### src/rtl/mbist_pkg.sv
// Shared definitions for the March C- memory BIST: FSM states and the march element table.
package mbist_pkg;

  localparam int NUM_ELEM = 6;

  typedef enum logic [1:0] {
    ST_IDLE,
    ST_RUN,
    ST_DRAIN,
    ST_DONE
  } state_e;

  // One march element. A two-op element always reads first, then writes.
  typedef struct packed {
    logic down;    // 1: addresses count from the top down to 0
    logic has_rd;  // element contains a read
    logic has_wr;  // element contains a write
    logic rd_val;  // expected read value: 0 -> BG, 1 -> ~BG
    logic wr_val;  // written value:       0 -> BG, 1 -> ~BG
  } elem_t;

  // March C-: {w0} up(r0,w1) up(r1,w0) down(r0,w1) down(r1,w0) {r0}
  function automatic elem_t elem_info(input logic [2:0] idx);
    elem_t e;
    e = '0;
    case (idx)
      3'd0: e = '{down: 1'b0, has_rd: 1'b0, has_wr: 1'b1, rd_val: 1'b0, wr_val: 1'b0};
      3'd1: e = '{down: 1'b0, has_rd: 1'b1, has_wr: 1'b1, rd_val: 1'b0, wr_val: 1'b1};
      3'd2: e = '{down: 1'b0, has_rd: 1'b1, has_wr: 1'b1, rd_val: 1'b1, wr_val: 1'b0};
      3'd3: e = '{down: 1'b1, has_rd: 1'b1, has_wr: 1'b1, rd_val: 1'b0, wr_val: 1'b1};
      3'd4: e = '{down: 1'b1, has_rd: 1'b1, has_wr: 1'b1, rd_val: 1'b1, wr_val: 1'b0};
      3'd5: e = '{down: 1'b0, has_rd: 1'b1, has_wr: 1'b0, rd_val: 1'b0, wr_val: 1'b0};
      default: e = '0;
    endcase
    return e;
  endfunction

endpackage

### src/rtl/mbist_addr_gen.sv
// Up/down address generator. The internal count always runs 0..max; a down
// element sees the bitwise inverse, so "last" never depends on direction.
module mbist_addr_gen #(
  parameter int ADDR_W = 6
) (
  input  logic              clk,
  input  logic              rst,
  input  logic              clear,
  input  logic              step,
  input  logic              dir,
  output logic [ADDR_W-1:0] addr,
  output logic              last
);

  logic [ADDR_W-1:0] cnt_q, cnt_d;

  // Next count: clear has priority over step.
  always_comb begin
    // NOTE: assign a default first so every path drives cnt_d and no latch is inferred.
    cnt_d = cnt_q;
    if (clear) begin
      cnt_d = '0;
    end else if (step) begin
      cnt_d = cnt_q + ADDR_W'(1);
    end
  end

  // Count register with synchronous active-low reset.
  always_ff @(posedge clk) begin
    // NOTE: sequential state uses non-blocking assignments only.
    if (!rst) begin
      cnt_q <= '0;
    end else begin
      cnt_q <= cnt_d;
    end
  end

  assign addr = dir ? ~cnt_q : cnt_q;
  assign last = &cnt_q;

endmodule

### src/rtl/mbist_march.sv
// March C- memory BIST controller with normal-mode SRAM pass-through and
// sticky failure logging (first failing address/element, saturating count).
module mbist_march
  import mbist_pkg::*;
#(
  parameter int               ADDR_W = 6,
  parameter int               DATA_W = 8,
  parameter logic [DATA_W-1:0] BG    = '0
) (
  input  logic              clk,
  input  logic              rst,
  input  logic              start,
  input  logic              abort,
  input  logic              csin,
  input  logic              rwbarin,
  input  logic [ADDR_W-1:0] address,
  input  logic [DATA_W-1:0] datain,
  output logic              ram_cs,
  output logic              ram_rwbar,
  output logic [ADDR_W-1:0] ram_addr,
  output logic [DATA_W-1:0] ram_din,
  input  logic [DATA_W-1:0] ram_dout,
  output logic              busy,
  output logic              done,
  output logic              fail,
  output logic [ADDR_W-1:0] fail_addr,
  output logic [2:0]        fail_elem,
  output logic [7:0]        fail_cnt
);

  state_e            state_q, state_d;
  logic [2:0]        elem_q, elem_d;
  logic              phase_q, phase_d;
  logic              pend_q, pend_d;
  logic [DATA_W-1:0] exp_q, exp_d;
  logic [ADDR_W-1:0] cmp_addr_q, cmp_addr_d;
  logic [2:0]        cmp_elem_q, cmp_elem_d;
  logic              fail_q, fail_d;
  logic [7:0]        fail_cnt_q, fail_cnt_d;
  logic [ADDR_W-1:0] fail_addr_q, fail_addr_d;
  logic [2:0]        fail_elem_q, fail_elem_d;

  elem_t             cur;
  logic              op_rd, addr_done, start_ok, abort_hit, mismatch;
  logic              gen_clear, gen_step, gen_last;
  logic [ADDR_W-1:0] gen_addr;

  assign cur       = elem_info(elem_q);
  assign busy      = (state_q == ST_RUN) || (state_q == ST_DRAIN);
  assign done      = (state_q == ST_DONE);
  assign op_rd     = !phase_q && cur.has_rd;
  assign addr_done = phase_q || !(cur.has_rd && cur.has_wr);
  assign start_ok  = start && !busy;
  assign abort_hit = abort && busy;

  mbist_addr_gen #(.ADDR_W(ADDR_W)) u_addr_gen (
    .clk   (clk),
    .rst   (rst),
    .clear (gen_clear),
    .step  (gen_step),
    .dir   (cur.down),
    .addr  (gen_addr),
    .last  (gen_last)
  );

  // Sequencer: state, element and op phase; drives the address generator.
  always_comb begin
    state_d   = state_q;
    elem_d    = elem_q;
    phase_d   = phase_q;
    gen_clear = 1'b0;
    gen_step  = 1'b0;
    case (state_q)
      ST_IDLE, ST_DONE: begin
        if (start) begin
          state_d   = ST_RUN;
          elem_d    = '0;
          phase_d   = 1'b0;
          gen_clear = 1'b1;
        end
      end
      ST_RUN: begin
        if (abort) begin
          state_d = ST_IDLE;
        end else if (!addr_done) begin
          phase_d = 1'b1;
        end else begin
          phase_d = 1'b0;
          if (gen_last) begin
            gen_clear = 1'b1;
            if (elem_q == 3'(NUM_ELEM - 1)) begin
              state_d = ST_DRAIN;
            end else begin
              elem_d = elem_q + 3'd1;
            end
          end else begin
            gen_step = 1'b1;
          end
        end
      end
      ST_DRAIN: state_d = abort ? ST_IDLE : ST_DONE;
      default:  state_d = ST_IDLE;
    endcase
  end

  // SRAM port mux: test values while busy (and not in reset), otherwise pass-through.
  always_comb begin
    ram_cs    = csin;
    ram_rwbar = rwbarin;
    ram_addr  = address;
    ram_din   = datain;
    if (busy && rst) begin
      ram_cs    = 1'b1;
      ram_rwbar = (state_q == ST_DRAIN) || op_rd;
      ram_addr  = gen_addr;
      ram_din   = cur.wr_val ? ~BG : BG;
    end
  end

  // Read pipeline and failure log: compare one cycle after each test read.
  always_comb begin
    pend_d      = (state_q == ST_RUN) && op_rd && !abort;
    exp_d       = cur.rd_val ? ~BG : BG;
    cmp_addr_d  = gen_addr;
    cmp_elem_d  = elem_q;
    mismatch    = pend_q && !abort_hit && (ram_dout != exp_q);
    fail_d      = fail_q;
    fail_cnt_d  = fail_cnt_q;
    fail_addr_d = fail_addr_q;
    fail_elem_d = fail_elem_q;
    if (start_ok) begin
      fail_d      = 1'b0;
      fail_cnt_d  = '0;
      fail_addr_d = '0;
      fail_elem_d = '0;
    end else if (mismatch) begin
      fail_d = 1'b1;
      if (fail_cnt_q != 8'hFF) begin
        fail_cnt_d = fail_cnt_q + 8'd1;
      end
      if (!fail_q) begin
        fail_addr_d = cmp_addr_q;
        fail_elem_d = cmp_elem_q;
      end
    end
  end

  // All controller registers, synchronous active-low reset.
  always_ff @(posedge clk) begin
    if (!rst) begin
      state_q     <= ST_IDLE;
      elem_q      <= '0;
      phase_q     <= 1'b0;
      pend_q      <= 1'b0;
      exp_q       <= '0;
      cmp_addr_q  <= '0;
      cmp_elem_q  <= '0;
      fail_q      <= 1'b0;
      fail_cnt_q  <= '0;
      fail_addr_q <= '0;
      fail_elem_q <= '0;
    end else begin
      state_q     <= state_d;
      elem_q      <= elem_d;
      phase_q     <= phase_d;
      pend_q      <= pend_d;
      exp_q       <= exp_d;
      cmp_addr_q  <= cmp_addr_d;
      cmp_elem_q  <= cmp_elem_d;
      fail_q      <= fail_d;
      fail_cnt_q  <= fail_cnt_d;
      fail_addr_q <= fail_addr_d;
      fail_elem_q <= fail_elem_d;
    end
  end

  assign fail      = fail_q;
  assign fail_cnt  = fail_cnt_q;
  assign fail_addr = fail_addr_q;
  assign fail_elem = fail_elem_q;

endmodule

### config.mk
export PLATFORM = asap7
export DESIGN_NAME = mbist_march
export DESIGN_NICKNAME = d
export VERILOG_FILES = /design/src/rtl/mbist_pkg.sv /design/src/rtl/mbist_addr_gen.sv /design/src/rtl/mbist_march.sv
export SDC_FILE = /design/constraint.sdc
export NUM_CORES = 1
export LEC_CHECK = 0
export BUFFER_PORTS_ARGS = -buffer_cell BUFx4_ASAP7_75t_R
export CORE_ASPECT_RATIO = 0.9
export CORE_MARGIN = 1.2
export CORE_UTILIZATION = 54
export CORNER = BC
export CTS_CLUSTER_SIZE = 14
export DETAILED_ROUTE_END_ITERATION = 16
export GPL_TIMING_DRIVEN = 0
export PLACE_DENSITY = 0.81
export SYNTH_ARGS = -nofsm -noshare
export SYNTH_HDL_FRONTEND = slang
export SYNTH_SLANG_ARGS = --single-unit
### constraint.sdc
# times in ps, capacitances in fF
create_clock -name clk -period 230 [get_ports clk]
set_input_delay 11.5 -clock clk [delete_from_list [all_inputs] [get_ports clk]]
set_output_delay 11.5 -clock clk [all_outputs]
set_load 3 [all_outputs]
Word level (Yosys, flattened, before mapping)
Cells that the tools add are included.
Widths: inputs -> output; s select.

cells by class
  add/sub/neg operators = 3
  multiply operators = 0
  div/mod/pow operators = 0
  magnitude comparators = 0
  equal/unequal tests = 18
  shift-type cells = 0
  mux-type cells = 34
  bitwise operators = 3
  reduce and logical (&&, ||, !) cells = 29

operator list
  kind                 count
  $pmux 5 s6           1
  $mux 8               3
  $mux 3               5
  $mux 1               13
  $mux 2               6
  $mux 6               2
  $reduce_and 6->1     2
  $ne 2x2->1 const B   5
  $logic_and 1x1->1    9
  $add 8x1->8 const B  1
  $ne 8x8->1           1
  $ne 8x8->1 const B   1
  $add 6x1->6 const B  1
  $eq 3x2->1 const B   2
  $eq 3x3->1 const B   2
  $ne 3x3->1 const B   2
  $not 6->6            1
  $pmux 2 s3           1
  $pmux 3 s2           1
  $reduce_or 2->1      3
  $logic_not 1->1      5
  $eq 2x2->1 const B   2
  $pmux 1 s2           2
  $reduce_and 2->1     2
  other kinds (11)     14

storage, ports and cells
  flip-flop bits (word level) = 48
  bits in latches = 0
  RAM bits = 0
  bits in read-only memories = 0
  input bits = 28
  output and inout port bits = 36
  word-level logic and storage cells = 99
  memories = 0

Longest topological paths before layout
  depth in word-level cells = 9
  mapped depth = 8
  depth with buffers taken out = 6

Cells and area by module
Synthesis repeated with hierarchy kept, for this count alone.

second synthesis, totals
  cells, all modules = 283
  area, all modules = 34.219 µm²

modules (own cells, without submodules)
  module          instances  cells an instance  area an instance (µm²)  seq. area each (µm²)
  mbist_march     1          236                27.906                  10.206
  mbist_addr_gen  1          47                 6.313                   1.750

Worst setup path after synthesis
Ideal clock, no wire load.

  path kind = register to register
  start point = register state_q[1]
  end point = register fail_cnt_q[7] (netlist: fail_cnt[7])
  setup time = 15.1 ps
  data arrival time = 190.2 ps
  required time = 214.9 ps
  setup slack = 24.7 ps
  cell stages (with the launch flop) = 9
  buffers on the path = 2
  clock period less this slack = 205.3 ps
  cells stage by stage = DFFHQNx1 -> BUFx6f -> XNOR2x1 -> INVx4 -> AO21x1 -> AOI211x1 -> BUFx6f -> AND3x1 -> OA21x2

on the way
  longest elaborated chain between the ends = 7
  elaborated cells between the ends (all ways) = 11
  classes of those cells = 2 x eq/ne; 9 x reduce/logical

ends and longest elaborated chain
  what                                      RTL line            source
  start, declared                           mbist_march.sv:31   state_e state_q, state_d;
  start signal, assigned                    mbist_march.sv:163  state_q <= state_d;
  $eq 2x1->1 or $eq 2x2->1 (tied branches)  mbist_march.sv:49   assign busy = (state_q == ST_RUN) || (state_q == ST_DRAIN);
  $logic_or 1x1->1 *                        mbist_march.sv:49
  via busy                                  mbist_march.sv:23   output logic busy,
  $logic_and 1x1->1                         mbist_march.sv:54   assign abort_hit = abort && busy;
  $logic_not 1->1                           mbist_march.sv:126  mismatch = pend_q && !abort_hit && (ram_dout != exp_q);
  $logic_and 1x1->1 (2 in a row)            mbist_march.sv:126
  $reduce_and 2->1 (no line)                --
  end signal, assigned                      mbist_march.sv:171  fail_cnt_q <= fail_cnt_d;
  end, declared                             mbist_march.sv:39   logic [7:0] fail_cnt_q, fail_cnt_d;

The timed path passes the listed nets; every way through them passes the cells marked *.
A chain may end at the register's enable or synchronous reset.

Worst setup path in the final report
  start point = register state_q[0]
  end point = output port ram_addr[4]

on the way
  longest elaborated chain between the ends = 4
  elaborated cells between the ends (all ways) = 5
  classes of those cells = 2 x eq/ne; 1 x mux; 2 x reduce/logical

ends and longest elaborated chain
  what                                      RTL line            source
  $eq 2x1->1 or $eq 2x2->1 (tied branches)  mbist_march.sv:49
  $logic_or 1x1->1 *                        mbist_march.sv:49
  $logic_and 1x1->1 *                       mbist_march.sv:112  if (busy && rst) begin
  $mux 6 *                                  mbist_march.sv:112
  end, declared                             mbist_march.sv:20   output logic [ADDR_W-1:0] ram_addr,

Mark *: on every way between the ends. The rest lies on a longest branch, timed or not.

==> results.yml <==
outcome:
  outcome: "finished, final reports clean"
critical_path:
  critPathKind: "reg -> out"
  cp_cell_sequence: "BUFx6f > XNOR2x1 > INVx4 > NAND2x2 > BUFx3 > AND2x2 > AO21x1 > BUFx4"
  critical_path_required_ps: 219
  end_kind: "primary output"
  reg2reg_depth: 8
  critical_path.startpoint_type: "register"
  cp_top_family: "buffers and inverters"
  crit_buf_inv: 4
  crit_fanout: 8
  r2r-start: "state_q[0]"
  r2r_end: "fail_cnt[7]"
  cp_slowest_stage_delay_ps: 41
  r2r_setup_slack_ps: 15
  crit_slowest_cell: "DFFHQNx1"
  cp.arrival_ps: 212
clock_network:
  htree_num_levels: 2
  clock_latency_ps: 40
  cts_buffers: 5
  clockBufferDepth: 2
  cts_tree: "done"
  cts-root-buf: "BUFx2"
  hold_buffers: 0
  clk_pin_slew_ps: 27
  cts.sinks: 41
routing:
  wl_m2_um: 247
  m4_wirelength_um: 48
  wl_per_cell_um: 1.63
  drc_errors: 0
  drt_wl_total_um: 643
  drt-initial-drc-count: 39
  wl_m3_um: 304
  dr.pass1.iters: 3
  ant_nets: 0
  vias: 2525
  routed_via_density: 6.41
yosys:
  synth_cell_types: 31
  synth.net_count: 293
  syn_area_per_cell_um2: 0.123
  ys_seq_area_share_pct: 36.7
  postSynthCellCount: 265
  yosys_warnings: 1
  synth-seq-cells: 41
  syn-cell-area_um2: 32.6
timing:
  setup_viol: 0
  slew_viol_final: 0
  fin_crit_ps: 223
  relSlewSlack_pct: 74.7
  period_share_pct: 97.0
  hold_viol: 0
  grt_setup_unrepaired: "no"
  finClkSkew_ps: 3.59
  fin_tns_setup_ps: 0
  worst_pin_slew_ps: 80.9
  setup_ws_ps: 6.83
  fmax_mhz: 4480
layout:
  antenna_cells: 0
  final_core_util_pct: 74.5
  nNetsFinal: 370
  post-route-cell-area_um2: 42.3
  syn2layout_area_growth_pct: 29.8
  drive_gt1_share_pct: 47.7
run:
  drv_cap: 0
floorplanning:
  core_um2: 56.9
  rows: 26
  die_area_um2: 104
  initial_core_util_pct: 57.4
  dieHeight_um: 9.77
  die_width_um: 10.6
  io_pins: 64
global_route:
  m4_usage_pct: 2.04
  use_m3_pct: 14.7
  busiest_layer: "M2"
  grt_max_degree: 13
  grt_pass1_vias: 2354
  grt_pass1_wl_mm: 1.04
  grt_usage_pct: 7.73
  overflow: 0
  m2_usage_pct: 17.4
min_path:
  hold_class: "in -> reg"
  hold_path_end: "u_addr_gen.cnt_q[1]"
  min_from: "start"
  min_path_cells: 3
placed_design:
  gp_congestion: 0.510
  place_ws_ps: 13.7
  hpwlAfterDp_um: 508
  placed_cell_area_um2: 40.6
  io_buffers: 63
pwr:
  vdd_drop_max_uv: 3940
  p_leak_nw: 30.2
  power_density_nw_per_um2: 12000
==> what timing repair did <==
item / CTS / global route
pin swaps: 1 / 1
gates resized for setup: 7 / 3
setup endpoints to repair: 14 / 15
setup buffers: 5 / 4
==> worst reg2reg max path: cells and delay by family, from the launching register on <==
kind                   cells  stage delay (ps)
AND/OR/NAND/NOR            1               21
flip-flops                 1               42
XOR/XNOR                   1               21
AO/OA/AOI/OAI              3               69
buffers and inverters      3               56
==> stage by stage <==
stage               std cells  total power, mW  hold slack [ps]
floorplan                 265            0.327             26.4
global placement          380            0.364             43.4
detailed placement        380            0.365             43.7
CTS                       392            0.507             3.44
global route              394            0.519             2.52
finish                    394            0.507             4.00
==> cell usage after synthesis <==
library cell / count / area (um^2)
AO31x2: 1 / 0.233
NOR2x1: 10 / 0.875
OR3x2: 1 / 0.102
AO21x2: 1 / 0.102
NOR3x1: 3 / 0.481
OR4x1: 5 / 0.510
OA22x2: 2 / 0.292
AOI21x1: 2 / 0.233
NAND2x1: 11 / 0.962
AO21x1: 37 / 3.24
OR3x1: 9 / 0.787
OA21x2: 9 / 0.919
DFFHQNx1: 41 / 12.0
OAI22x1: 1 / 0.146
XOR2x2: 2 / 0.321
AND5x1: 2 / 0.233
OR2x2: 3 / 0.262
INVx4: 1 / 0.0875
AND3x1: 14 / 1.22
OAI21x1: 5 / 0.583
XNOR2x2: 8 / 1.28
INVx1: 39 / 1.71
OA211x2: 15 / 1.75
XNOR2x1: 1 / 0.175
AOI211x1: 2 / 0.350
AOI221x1: 1 / 0.204
AND4x2: 3 / 0.350
AND4x1: 2 / 0.204
BUFx2: 11 / 0.802
BUFx6f: 4 / 0.583
AND2x2: 19 / 1.66
==> per-layer routing <==
layer  up-vias  share of wire [%]
M2        1286                 38
M4          52                7.5
M5           0                6.5
M6           0                  0
M3         145                 47
M1        1042                  -
M7           -                  0
==> cells by family (layout without fill, tap and decap cells) <==
kind of cell	after synthesis	in the layout	share of synthesized area [%]
AOI/OAI and AO/OA	76	76	24.7
xor gates and xnor gates	11	11	5.45
buffers and inverters	55	132	9.75
DFF	41	41	36.7
and+or+nand+nor	82	82	23.5
==> flip-flops by register name, summed over array words and instances, names as in the netlist, 2 cells and up <==
signal            count
fail_cnt              8
cmp_addr_q            6
fail_addr             6
u_addr_gen.cnt_q      6
cmp_elem_d            3
cmp_elem_q            3
fail_elem             3
state_q               2
==> placed cells by master (no fill, tap or decap), drive strengths merged <==
cell type / netlist / layout
OAI22: 1 / 1
DFFHQN: 41 / 41
OR2: 3 / 3
AO31: 1 / 1
NOR2: 10 / 10
AND2: 19 / 19
XNOR2: 9 / 9
OA211: 15 / 15
AND5: 2 / 2
OR4: 5 / 5
BUF: 15 / 91
OR3: 10 / 10
AOI221: 1 / 1
XOR2: 2 / 2
OAI21: 5 / 5
AND4: 5 / 5
AO21: 38 / 38
OA22: 2 / 2
NOR3: 3 / 3
INV: 40 / 41
NAND2: 11 / 11
OA21: 9 / 9
AOI211: 2 / 2
AOI21: 2 / 2
AND3: 14 / 14
==> where the power goes <==
group	internal, mW	switching, mW	leakage [nW]	total, mW
sequential	0.268	0.000378	6.81	0.268
clock	0.0614	0.0885	0.495	0.150
combinational	0.0503	0.0389	22.9	0.0892
==> layout make-up <==
class,instances,area (um^2)
inverter,40,1.81
multi-input combinational,169,17.8
tap,52,1.52
sequential,41,12.0
clock inverter,1,0.0729
clock buffer,6,0.598
buffer,14,1.34
fill,325,14.5
timing repair buffer,71,7.25
==> worst max-delay path by stage <==
stage,startpoint,to,cells past startpoint
3_3_place_gp,state_q[1],fail_cnt[7],8
5_1_grt,state_q[0],ram_addr[4],8
3_5_place_dp,state_q[1],fail_cnt[7],8
2_1_floorplan,state_q[1],fail_cnt[7],8
6_report,state_q[0],ram_addr[4],8
4_1_cts,state_q[1],ram_addr[4],8
Power figures use the tool's default switching activity.
